--- src/rtl/iir_bw_feedback_filter.sv ---
// iir_bw_feedback_filter
//
// Comb-feedback IIR filter: y[n] = a*x[n] + y[n-DELAY] on signed data.
// The product a*x is built by a bit-serial Baugh-Wooley multiplier, one
// partial-product row per cycle over COEF_W cycles. The feedback path is a
// circular buffer of DELAY past outputs, indexed by accepted-sample count.
//
// Ports:
//   clk      rising-edge clock
//   rst      synchronous, active-high reset (clears the delay line)
//   x_in     signed sample, DATA_W bits
//   coef     signed coefficient a, COEF_W bits, captured with x_in
//   x_valid  sample offered
//   x_ready  block can accept (high only while IDLE)
//   y_out    signed result, OUT_W bits, held between results
//   y_valid  one-cycle pulse marking a new y_out
//
// Handshake: a sample is taken at a rising edge where x_valid and x_ready
// are both high. An offer made while x_ready is low is not lost; it is
// taken at the first edge where the block is back in IDLE.
//
// Build option: define IIR_SAT_EN to saturate the OUT_W+1-bit feedback sum
// to the OUT_W range; when undefined the sum wraps (MSB dropped).

module iir_bw_feedback_filter #(
  parameter int DATA_W = 4,
  parameter int COEF_W = 4,
  parameter int OUT_W  = 8,
  parameter int DELAY  = 4
) (
  input  logic              clk,
  input  logic              rst,
  input  logic [DATA_W-1:0] x_in,
  input  logic [COEF_W-1:0] coef,
  input  logic              x_valid,
  output logic              x_ready,
  output logic [OUT_W-1:0]  y_out,
  output logic              y_valid
);

  localparam int PROD_W = DATA_W + COEF_W;
  localparam int CNT_W  = $clog2(COEF_W);
  localparam int PTR_W  = (DELAY > 1) ? $clog2(DELAY) : 1;

  localparam logic [CNT_W-1:0] CNT_LAST = CNT_W'(COEF_W - 1);
  localparam logic [PTR_W-1:0] PTR_LAST = PTR_W'(DELAY - 1);

  // Baugh-Wooley correction constant: 2^(D-1) + 2^(C-1) + 2^(D+C-1).
  // Added (not OR-ed) because the first two coincide when D == C.
  localparam logic [PROD_W-1:0] ONE     = {{(PROD_W-1){1'b0}}, 1'b1};
  localparam logic [PROD_W-1:0] BW_CORR = (ONE << (DATA_W - 1))
                                        + (ONE << (COEF_W - 1))
                                        + (ONE << (PROD_W - 1));

  typedef enum logic [1:0] {
    IDLE = 2'd0,
    MUL  = 2'd1,
    ACC  = 2'd2
  } state_t;

  state_t              state;
  logic [DATA_W-1:0]   x_q;
  logic [COEF_W-1:0]   coef_q;
  logic [CNT_W-1:0]    bit_cnt;
  logic [PROD_W-1:0]   prod;
  logic [PTR_W-1:0]    ptr;
  logic [OUT_W-1:0]    dly [DELAY];

  logic [DATA_W-1:0]   row;
  logic [PROD_W-1:0]   row_shifted;
  logic [OUT_W-1:0]    tap;
  logic [OUT_W:0]      sum;
  logic [OUT_W-1:0]    y_next;

  assign x_ready = (state == IDLE);

  // Partial-product row for the current coefficient bit. The x MSB term is
  // inverted on every row except the last; on the last row it is the only
  // term left uninverted. That is exactly "MSB xor last-row".
  always_comb begin
    row = '0;
    for (int j = 0; j < DATA_W; j++) begin
      row[j] = (x_q[j] & coef_q[bit_cnt])
             ^ ((j == DATA_W - 1) != (bit_cnt == CNT_LAST));
    end
    row_shifted = {{(PROD_W-DATA_W){1'b0}}, row} << bit_cnt;
  end

  // Feedback add at OUT_W+1 bits so overflow is visible before reduction.
  always_comb begin
    tap = dly[ptr];
    sum = {{(OUT_W+1-PROD_W){prod[PROD_W-1]}}, prod} + {tap[OUT_W-1], tap};
`ifdef IIR_SAT_EN
    if (sum[OUT_W] != sum[OUT_W-1]) begin
      y_next = sum[OUT_W] ? {1'b1, {(OUT_W-1){1'b0}}}
                          : {1'b0, {(OUT_W-1){1'b1}}};
    end else begin
      y_next = sum[OUT_W-1:0];
    end
`else
    y_next = sum[OUT_W-1:0];
`endif
  end

`ifndef IIR_SAT_EN
  logic unused_sum_msb;
  assign unused_sum_msb = sum[OUT_W];
`endif

  always_ff @(posedge clk) begin
    if (rst) begin
      state   <= IDLE;
      x_q     <= '0;
      coef_q  <= '0;
      bit_cnt <= '0;
      prod    <= '0;
      ptr     <= '0;
      y_out   <= '0;
      y_valid <= 1'b0;
      for (int k = 0; k < DELAY; k++) begin
        dly[k] <= '0;
      end
    end else begin
      y_valid <= 1'b0;
      case (state)
        IDLE: begin
          if (x_valid) begin
            x_q     <= x_in;
            coef_q  <= coef;
            prod    <= BW_CORR;
            bit_cnt <= '0;
            state   <= MUL;
          end
        end
        MUL: begin
          prod <= prod + row_shifted;
          if (bit_cnt == CNT_LAST) begin
            bit_cnt <= '0;
            state   <= ACC;
          end else begin
            bit_cnt <= bit_cnt + 1'b1;
          end
        end
        ACC: begin
          // Tap is read combinationally above, so this write replaces
          // y[n-DELAY] with y[n] at the same slot.
          dly[ptr] <= y_next;
          ptr      <= (ptr == PTR_LAST) ? '0 : ptr + 1'b1;
          y_out    <= y_next;
          y_valid  <= 1'b1;
          state    <= IDLE;
        end
        default: state <= IDLE;
      endcase
    end
  end

endmodule

--- config.mk ---
export PLATFORM = asap7
export DESIGN_NAME = iir_bw_feedback_filter
export DESIGN_NICKNAME = d
export VERILOG_FILES = /design/src/rtl/iir_bw_feedback_filter.sv
export SDC_FILE = /design/constraint.sdc
export NUM_CORES = 1
export LEC_CHECK = 0
export ABC_CLOCK_PERIOD_IN_PS = 860
export BUFFER_PORTS_ARGS = -buffer_cell BUFx4_ASAP7_75t_R
export CAP_MARGIN = 20
export CORE_ASPECT_RATIO = 1.5
export CORE_MARGIN = 0.75
export CORE_UTILIZATION = 40
export CORNER = TC
export CTS_CLUSTER_SIZE = 40
export DETAILED_ROUTE_END_ITERATION = 12
export HOLD_SLACK_MARGIN = 2.0
export PLACE_DENSITY_LB_ADDON = 0.3
export SYNTH_ARGS = -nofsm -noshare
export SYNTH_HDL_FRONTEND = slang
export SYNTH_SLANG_ARGS = --single-unit
--- constraint.sdc ---
# times in ps, capacitances in fF
create_clock -name clk -period 860 [get_ports clk]
set_input_delay 172 -clock clk [delete_from_list [all_inputs] [get_ports clk]]
set_output_delay 172 -clock clk [all_outputs]
set_load 2 [all_outputs]
==> results of run 1 <==
==> layout make-up <==
class                      count  area (sq um)  area share [%]
clock buffer                  13         1.341           2.345
inverter                      40         1.823           3.186
clock inverter                 2        0.1458          0.2548
multi-input combinational    277         29.87           52.22
timing repair buffer          20         2.041           3.568
tap                          104         3.033           5.301
sequential                    65         18.95           33.13
==> cells by family after synthesis <==
logic type / count (synthesis) / share of synthesized area (%)
and+or+nand+nor: 122 / 20.90
adders and majority gates: 13 / 3.900
DFF: 65 / 35.70
xor gates and xnor gates: 11 / 3.351
buffers and inverters: 67 / 8.020
AOI/OAI and AO/OA: 131 / 28.12
==> through the flow <==
stage	hold WS, ps	instances	total power, W	area, sq um
floorplan	50.91	409	0.0001211	53.09
global placement	52.57	506	0.0001230	55.72
detailed placement	52.45	506	0.0001233	55.72
CTS	52.90	521	0.0001793	57.21
global route	54.55	521	0.0001833	57.21
finish	52.92	521	0.0001791	57.21
==> state kept, by name, indices dropped and copies added (netlist names), named ones only <==
register / flops
ptr: 2
prod: 8
y_out: 8
x_q: 4
state: 2
coef_q: 4
bit_cnt: 2
y_valid: 1
dly: 32
==> cells in the final DEF, fill, tap and decap left out, types with 8 or more instances in the layout <==
cell type and n:
DFFHQNx1 65, INVx1 37, OA211x2 18, OAI22x1 11
OR3x1 38, OR2x2 14, AND2x2 20, BUFx4 29
OA21x2 18, NAND2x1 20, AO21x1 34, MAJx2 8
OAI21x1 31, OR4x1 9
==> where the power goes <==
part	internal (W)	leakage [nW]	switching [W]	total (W)
combinational	0.0000114	36.9	0.0000128	0.0000243
clock	0.0000272	1.71	0.0000322	0.0000593
sequential	0.0000915	14.3	0.00000399	0.0000955
==> critical path: stages, from the launching register on <==
cell and delay, ps:
DFFHQNx1 117, INVx1 80, AO21x1 38, OR2x2 23
OA21x2 22, MAJx2 30, MAJx2 32, MAJx2 31
MAJx2 30, FAx1 30, FAx1 153, OAI22x1 37
==> worst max path at each step <==
stage                     depth (start not counted)      from   endpoint  slack [ps]
after floorplan                                  14  register   y_out[7]         368
after global placement                           11  register  dly[3][6]         229
after detailed placement                         11  register  dly[3][6]         223
after CTS                                        11  register  dly[3][6]         217
after global routing                             11  register  dly[3][6]         198
final                                            11  register  dly[3][6]         215
==> metal layers <==
layer	routed length (um)	vias to the layer above
M7	0	-
M5	35	0
M2	372	2005
M1	-	1424
M4	52	29
M6	0	0
M3	576	163
==> metrics.md, run 1 <==
| Metric | Value |
|---|---|
| Nets@finish | 429 |
| # clock sinks | 65 |
| RSZ-0062 raised after global routing | no |
| Number of global-route vias before repair | 3,388 |
| Seq/Total Area, Yosys | 35.70% |
| M4 GRT Util | 1.398% |
| Hpwl dp | 752.2 um |
| Effective utilization at floorplan | 40.24% |
| Overall routing resource usage | 7.606% |
| Top cells by area, synth | DFFHQNx1 (36%), OAI21x1 (6.8%), OR3x1 (6.3%) |
| Cts bufs inserted | 9 |
| Setup bufs post-CTS | 0 |
| Critical path endpoint category | register |
| CTS tree | done |
| Total Die Area | 170.2 sq um |
| Initial DRC count | 55 |
| Drt first pass iters | 4 |
| Top-count cell post-synth | DFFHQNx1 |
| Clock Root Buffer | BUFx4 |
| Wire length of the first global-routing pass | 1.638 mm |
| DP Worst Slack | 222.8 ps |
| # rows | 52 |
| DRC | 0 |
| Worst vdd ir | 0.8126 mV |
| Final setup viols | 0 |
| Fmax | 1.550 GHz |
| Worst skew pair latency | 63 ps |
| Post-route minimum period | 645.0 ps |
| Setup_tns | 0 ps |
| Routed wire per std cell | 1.990 um |
| Reg clk slew, reported paths | 21 ps |
| Worst hold path depth | 1 |
| Die Height | 15.61 um |
| Clock buffer depth | 2 |
| Cts hold-fix bufs | 0 |
| Crit Path Max Fanout | 21 |
| Top FF cell, synth | DFFHQNx1 |
| Worst Reg-to-Reg Cells | 11 |
| Routed vias/inst | 6.950 |
| Async SR Flop Fraction | 0% |
| R2R Path End | dly[3][6] |
| WS Path Type | reg -> reg |
| Power Density | 3131 nW/um^2 |
| Grt ovf | 0 |
| Routed vias | 3,621 |
| IO buf count | 20 |
| Worst hold path startpoint | dly[3][2] |
| Worst endpoint required time | 905 ps |
| Max_cap viols | 0 |
| Leakage dissipation | 52.90 nW |
| Final Cycle Share | 75.00% |
| Post-Syn Area | 53.09 sq um |
| Min-Delay Path Class | reg -> reg |
| Largest net degree at the start of global routing | 34 |
| Pins Over Slew Limit | 0 |
| Fin util | 43.37% |
| Layout overhead on the synthesized area | 7.772% |
| Top cells by count, synth | DFFHQNx1 (65), OR3x1 (38), INVx1 (37) |
| Synth area leader | DFFHQNx1 |
| Top-area cell type share of the netlist area | 35.70% |
| Rel. slew slack | 41.27% |
| Worst EP arrival | 690 ps |
| IO Pins | 21 |
| CP startpoint kind | register |
| Synth warn | 1 |
| Worst-margin pin slew | 187.9 ps |
| Flop2flop setup slack | 215 ps |
| Netlist cell types | 37 |
| Synthesized flop and latch total | 65 |
| Antenna-violating nets left | 0 |
| Final RePlAce weighted congestion | 0.5599 |
| Fillers | 661 |
| CTS H-tree lvls | 3 |
| Die W | 10.91 um |
| GR Layer Usage M3 | 17.33% |
| Core area | 131.9 sq um |
| Skew final | 4.518 ps |
| Mapped Cells | 409 |
| # diodes | 0 |
| Status | complete, no violations |
| Proportion of layout cells with a drive suffix above 1 | 30.94% |
| Synth Net Count | 425 |
| Hold Vio Cnt, Final | 0 |
| Mean area per synthesized cell | 0.1298 sq um |
| M2 Use GR | 14.63% |
| Hold endpoint | dly[3][2] |
| Most Crowded Layer GR | M3 |
| PostCTS Resize Cnt | 0 |
| Fin worst setup slack | 215.0 ps |
| DRT Wirelength | 1.037 mm |
No activity file was read; power rests on OpenSTA's default activity.
==> run 2, diff against run 1 <==
--- a/config.mk
+++ b/config.mk
@@ -5,7 +5,7 @@
 export SDC_FILE = /design/constraint.sdc
 export NUM_CORES = 1
 export LEC_CHECK = 0
-export ABC_CLOCK_PERIOD_IN_PS = 860
+export ABC_CLOCK_PERIOD_IN_PS = 520
 export BUFFER_PORTS_ARGS = -buffer_cell BUFx4_ASAP7_75t_R
 export CAP_MARGIN = 20
 export CORE_ASPECT_RATIO = 1.5
==> constraint.sdc (replaced) <==
# times in ps, capacitances in fF
create_clock -name clk -period 520 [get_ports clk]
set_input_delay 104 -clock clk [delete_from_list [all_inputs] [get_ports clk]]
set_output_delay 104 -clock clk [all_outputs]
set_load 2 [all_outputs]
==> metrics.md, run 2 (synthesized netlist as in run 1, its figures left out) <==
| Metric | Value |
|---|---|
| Fmax | 2.053 GHz (was 1.550 GHz) |
| P_int | 0.0002449 W (was 0.0001301 W) |
| Final RePlAce weighted congestion | 0.5376 (was 0.5599) |
| Setup_tns | 0 ps (unchanged) |
| Most common cell after layout, fill and taps aside | DFFHQNx1 (unchanged) |
| DRT Wirelength | 1.048 mm (was 1.037 mm) |
| Rel. slew slack | 58.79% (was 41.27%) |
| # diodes | 0 (unchanged) |
| Total Die Area | 170.2 sq um (unchanged) |
| Skew final | 4.532 ps (was 4.518 ps) |
| Critical path's slowest cell | DFFHQNx2 (was FAx1) |
| Layout overhead on the synthesized area | 9.859% (was 7.772%) |
| # clock sinks | 65 (unchanged) |
| Pins Over Slew Limit | 0 (unchanged) |
| Hold WS | 52.37 ps (was 52.92 ps) |
| Die W | 10.91 um (unchanged) |
| RSZ-0062 raised after global routing | no (unchanged) |
| Fin util | 44.21% (was 43.37%) |
| Critical path endpoint category | register (unchanged) |
| Worst vdd ir | 1.610 mV (was 0.8126 mV) |
| IO Pins | 21 (unchanged) |
| Storage cell area | 18.97 sq um (was 18.95 sq um) |
| Clock buffer depth | 2 (unchanged) |
| Clock Root Buffer | BUFx4 (unchanged) |
| Largest net degree at the start of global routing | 34 (unchanged) |
| Multi-input gate area in the final layout | 29.87 sq um (unchanged) |
| WS Path Type | reg -> reg (unchanged) |
| CTS tree | done (unchanged) |
| CP startpoint kind | register (unchanged) |
| Routed wire per std cell | 1.989 um (was 1.990 um) |
| Proportion of layout cells with a drive suffix above 1 | 32.15% (was 30.94%) |
| # rows | 52 (unchanged) |
| IO buf count | 20 (unchanged) |
| DRC | 0 (unchanged) |
| Status | complete, no violations (unchanged) |
| Worst Path Buf+Inv | 1 (unchanged) |
| CTS H-tree lvls | 3 (unchanged) |
| Gate power share | 12.4% (was 13.6%) |
| Cts bufs inserted | 9 (unchanged) |
| Largest registers | dly x32, prod x8, y_out x8 (unchanged) |
| CP peak stage delay | 81 ps (was 153 ps) |
| Number of global-route vias before repair | 3,418 (was 3,388) |
| Final Cycle Share | 93.68% (was 75.00%) |
| Die Height | 15.61 um (unchanged) |
| Hpwl dp | 765.3 um (was 752.2 um) |
| Sw frac | 25.52% (was 27.35%) |
| Nets@finish | 434 (was 429) |
| Most frequent cells in the layout | DFFHQNx1 (64), OR3x1 (38), INVx1 (37) (was DFFHQNx1 (65), OR3x1 (38), INVx1 (37)) |
| Power Density | 5638 nW/um^2 (was 3131 nW/um^2) |
| CP top delay family | adder cells (unchanged) |
| Routed vias | 3,603 (was 3,621) |
| Most flop-heavy register | dly (unchanged) |
| Grt ovf | 0 (unchanged) |
| Wire length of the first global-routing pass | 1.678 mm (was 1.638 mm) |
| Worst-margin pin slew | 131.9 ps (was 187.9 ps) |
| Routed vias/inst | 6.837 (was 6.950) |
| Initial DRC count | 75 (was 55) |
| Core area | 131.9 sq um (unchanged) |
| Overall routing resource usage | 7.732% (was 7.606%) |
| Worst skew pair latency | 63 ps (about the same) |
| Worst endpoint required time | 568 ps (was 905 ps) |
| Worst EP arrival | 535 ps (was 690 ps) |
| Reg power frac | 47.8% (was 53.3%) |
| Min-Delay Path Class | reg -> reg (unchanged) |
| Total power | 0.0003288 W (was 0.0001791 W) |
| Clock network fraction of total power | 39.8% (was 33.1%) |
| Crit Path Max Fanout | 12 (was 21) |
| Effective utilization at floorplan | 40.24% (unchanged) |
| Drt first pass iters | 4 (unchanged) |
| Antenna-violating nets left | 0 (unchanged) |
| Leakage dissipation | 55.04 nW (was 52.90 nW) |
| Max_cap viols | 0 (unchanged) |
| CP cell instances | INVx1 -> AO21x1 -> OR2x2 -> OA21x2 -> MAJx2 -> MAJx2 -> MAJx2 -> MAJx2 -> FAx1 -> FAx1 -> XOR2x2 -> XNOR2x2 -> OAI22x1 (was INVx1 -> AO21x1 -> OR2x2 -> OA21x2 -> MAJx2 -> MAJx2 -> MAJx2 -> MAJx2 -> FAx1 -> FAx1 -> OAI22x1) |
| Reg clk slew, reported paths | 23 ps (was 21 ps) |
| Final setup viols | 0 (unchanged) |
| Max reg flops | 32 (unchanged) |
| Non-filler cells, final | 527 (was 521) |
| Post-route minimum period | 487.1 ps (was 645.0 ps) |
| Fillers | 658 (was 661) |
| Net switching power | 0.00008391 W (was 0.00004898 W) |
| Most frequent CP cell | MAJx2 (unchanged) |
| Inst Count DP | 511 (was 506) |
| Hold Vio Cnt, Final | 0 (unchanged) |
run 2: cell count changes in the layout (fill, tap and decap cells not counted):
cell      change
BUFx10        +2
DFFHQNx2      +1
BUFx2         -1
DFFHQNx1      -1
BUFx3         +5
BUFx4f        -1
BUFx24        +1
run 2: area by class of cell:
cell class              count  area share [%]
clock inverters             2          0.2500
well taps                 104           5.200
clock buffers              14           3.425
flip-flops and latches     65           32.53
multi-input cells         277           51.22
repair buffers             25           4.250
inverters                  40           3.125
run 2: worst paths after layout:
| kind | startpoint | to | slack (ps) | depth (start not counted) |
|---|---|---|---|---|
| setup / recovery | register | dly[3][7] | 33 | 13 |
| hold / removal | y_out[2] | y_out[2] | 52 | 1 |
| setup reg to reg | register | dly[3][7] | 33 | 13 |
| hold reg to reg | y_out[2] | y_out[2] | 52 | 1 |
run 2: per-layer routing:
layer	vias to the layer above	wire [um]	GRT usage [%]
M5	0	20	2.196
M7	-	0	0
M4	32	54	1.677
M3	124	599	17.92
M6	0	0	0
M1	1436	-	-
M2	2011	374	15.20
run 2: timing repair:
item / CTS / global route
hold buffers: 0 / 0
setup buffers: 0 / 0
resized for setup: 0 / 1
setup endpoints to repair: 0 / 4
run 2: power by group through the flow:
stage | combinational [W] | sequential [W] | clock (W)
after floorplan | 0.0000392 | 0.000161 | 0
after global placement | 0.0000403 | 0.000163 | 0
after detailed placement | 0.0000406 | 0.000163 | 0
after CTS | 0.0000408 | 0.000157 | 0.000132
after global routing | 0.0000426 | 0.000158 | 0.000136
final | 0.0000408 | 0.000157 | 0.000131
run 2: per-stage QoR:
| stage | setup slack [ps] | cell area [sq um] |
|---|---|---|
| 2_1_floorplan | 28.40 | 53.09 |
| 3_3_place_gp | 20.73 | 56.16 |
| 3_5_place_dp | 15.87 | 56.16 |
| 4_1_cts | 11.49 | 58.31 |
| 5_1_grt | 16.68 | 58.32 |
| 6_report | 32.87 | 58.32 |
==> run 3, diff against run 2 <==
--- a/config.mk
+++ b/config.mk
@@ -5,7 +5,7 @@
 export SDC_FILE = /design/constraint.sdc
 export NUM_CORES = 1
 export LEC_CHECK = 0
-export ABC_CLOCK_PERIOD_IN_PS = 520
+export ABC_CLOCK_PERIOD_IN_PS = 570
 export BUFFER_PORTS_ARGS = -buffer_cell BUFx4_ASAP7_75t_R
 export CAP_MARGIN = 20
 export CORE_ASPECT_RATIO = 1.5
==> constraint.sdc (replaced) <==
# times in ps, capacitances in fF
create_clock -name clk -period 570 [get_ports clk]
set_input_delay 114 -clock clk [delete_from_list [all_inputs] [get_ports clk]]
set_output_delay 114 -clock clk [all_outputs]
set_load 2 [all_outputs]
==> metrics.md, run 3 (synthesized netlist as in run 1, its figures left out) <==
| Metric | Value |
|---|---|
| CTS tree | done (unchanged) |
| Max reg flops | 32 (unchanged) |
| Worst skew pair latency | 63 ps (about the same) |
| Status | complete, no violations (unchanged) |
| Routed wire per std cell | 1.973 um (was 1.989 um) |
| Non-filler cells, final | 525 (was 527) |
| Layout overhead on the synthesized area | 9.695% (was 9.859%) |
| Hpwl dp | 770.1 um (was 765.3 um) |
| Most flop-heavy register | dly (unchanged) |
| Number of global-route vias before repair | 3,529 (was 3,418) |
| R2R Path End | dly[3][7] (unchanged) |
| Worst vdd ir | 2.757 mV (was 1.610 mV) |
| Overall routing resource usage | 7.850% (was 7.732%) |
| # rows | 52 (unchanged) |
| DRT Wirelength | 1.036 mm (was 1.048 mm) |
| PostCTS Resize Cnt | 0 (unchanged) |
| Largest registers | dly x32, prod x8, y_out x8 (unchanged) |
| Final setup viols | 0 (unchanged) |
| Most frequent CP cell | MAJx2 (unchanged) |
| Reg clk slew, reported paths | 23 ps (about the same) |
| Total power | 0.0003047 W (was 0.0003288 W) |
| Fin util | 44.14% (was 44.21%) |
| Nets@finish | 432 (was 434) |
| Grt ovf | 0 (unchanged) |
| Setup_tns | 0 ps (unchanged) |
| Final Cycle Share | 94.38% (was 93.68%) |
| Clock buffer depth | 2 (unchanged) |
| # diodes | 0 (unchanged) |
| Leakage dissipation | 54.82 nW (was 55.04 nW) |
| WS Path Type | reg -> reg (unchanged) |
| Clock Root Buffer | BUFx4 (unchanged) |
| Core area | 131.9 sq um (unchanged) |
| Initial DRC count | 74 (was 75) |
| CP cell instances | INVx1 -> AO21x1 -> OR2x2 -> OA21x2 -> MAJx2 -> MAJx2 -> MAJx2 -> MAJx2 -> FAx1 -> FAx1 -> XOR2x2 -> XNOR2x2 -> OAI22x1 (unchanged) |
| Power Density | 5232 nW/um^2 (was 5638 nW/um^2) |
| Die W | 10.91 um (unchanged) |
| Setup bufs post-CTS | 0 (unchanged) |
| IO buf count | 20 (unchanged) |
| CTS H-tree lvls | 3 (unchanged) |
| Flop2flop setup slack | 32 ps (was 33 ps) |
| Worst Reg-to-Reg Cells | 13 (unchanged) |
| Worst hold path depth | 1 (unchanged) |
| Critical path endpoint category | register (unchanged) |
| Final RePlAce weighted congestion | 0.5680 (was 0.5376) |
| Cts bufs inserted | 9 (unchanged) |
| Critical path's slowest cell | DFFHQNx1 (was DFFHQNx2) |
| Post-route minimum period | 538.0 ps (was 487.1 ps) |
| Worst hold path startpoint | dly[3][4] (was y_out[2]) |
| Proportion of layout cells with a drive suffix above 1 | 31.59% (was 32.15%) |
| Die Height | 15.61 um (unchanged) |
| Routed vias | 3,615 (was 3,603) |
| Hold Vio Cnt, Final | 0 (unchanged) |
| Crit Path Max Fanout | 13 (was 12) |
| Cts hold-fix bufs | 0 (unchanged) |
| Largest net degree at the start of global routing | 34 (unchanged) |
| Effective utilization at floorplan | 40.24% (unchanged) |
| Antenna-violating nets left | 0 (unchanged) |
| CP peak stage delay | 91 ps (was 81 ps) |
| Rel. slew slack | 55.69% (was 58.79%) |
| Total Die Area | 170.2 sq um (unchanged) |
| CP startpoint kind | register (unchanged) |
| Worst endpoint required time | 618 ps (was 568 ps) |
| Most frequent cells in the layout | DFFHQNx1 (65), OR3x1 (38), INVx1 (37) (was DFFHQNx1 (64), OR3x1 (38), INVx1 (37)) |
| RSZ-0062 raised after global routing | no (unchanged) |
| Most common cell after layout, fill and taps aside | DFFHQNx1 (unchanged) |
| DRC | 0 (unchanged) |
| Hold WS | 52.62 ps (was 52.37 ps) |
| Min-Delay Path Class | reg -> reg (unchanged) |
| Pins Over Slew Limit | 0 (unchanged) |
| Routed vias/inst | 6.886 (was 6.837) |
| Wire length of the first global-routing pass | 1.707 mm (was 1.678 mm) |
| Skew final | 4.447 ps (was 4.532 ps) |
| Hold endpoint | dly[3][4] (was y_out[2]) |
| Drt first pass iters | 4 (unchanged) |
| Worst EP arrival | 586 ps (was 535 ps) |
| Max_cap viols | 0 (unchanged) |
| Worst-margin pin slew | 141.8 ps (was 131.9 ps) |
| IO Pins | 21 (unchanged) |
| # clock sinks | 65 (unchanged) |
| Inst Count DP | 509 (was 511) |
| Fmax | 1.859 GHz (was 2.053 GHz) |
-- run 3: final cells by class --
cell class	instances	area [sq um]
fill	670	73.69
multi-input combinational	277	29.87
sequential	65	18.95
tap	104	3.033
timing repair buffer	23	2.304
clock buffer	14	2.100
inverter	40	1.823
clock inverter	2	0.1458
-- run 3: routing by layer --
layer  share of wire [%]  global-route usage [%]  wire length [um]  vias to the layer above
M5                   2.6                   2.461                27                        0
M7                     0                       0                 0                        -
M1                     -                       -                 -                     1431
M3                    57                   18.65               595                      137
M6                     0                       0                 0                        0
M4                   5.6                   1.957                58                       31
M2                    34                   14.46               355                     2016
-- run 3: metrics by stage --
step	instance area [sq um]	worst slack, ps
floorplan	53.09	78.40
global placement	55.99	40.33
detailed placement	55.99	35.01
CTS	58.23	32.40
global route	58.23	20.06
finish	58.23	32.05
-- run 3: how the worst max path moves through the flow --
stage,endpoint,slack [ps],start,depth (start not counted)
floorplan,y_out[7],78,register,14
global route,y_out[7],20,register,13
CTS,dly[3][7],32,register,13
finish,dly[3][7],32,register,13
global placement,dly[2][7],40,register,13
detailed placement,dly[2][7],35,register,13
-- run 3: worst max-delay path, delay by kind of cell, from the launching register on --
family / cells / cell delay, ps
AO/OA/AOI/OAI: 3 / 75
AND/OR/NAND/NOR: 1 / 23
adder cells (fa/ha/maj): 6 / 184
flip-flops: 1 / 91
buffers and inverters: 1 / 62
XOR/XNOR: 2 / 86
-- run 3: report_power, final --
part,total (W),switching [W],internal (W)
clock network,0.000124,0.0000517,0.0000725
logic,0.0000365,0.0000192,0.0000173
registers,0.000144,0.00000600,0.000138
total,0.000305,0.0000769,0.000228
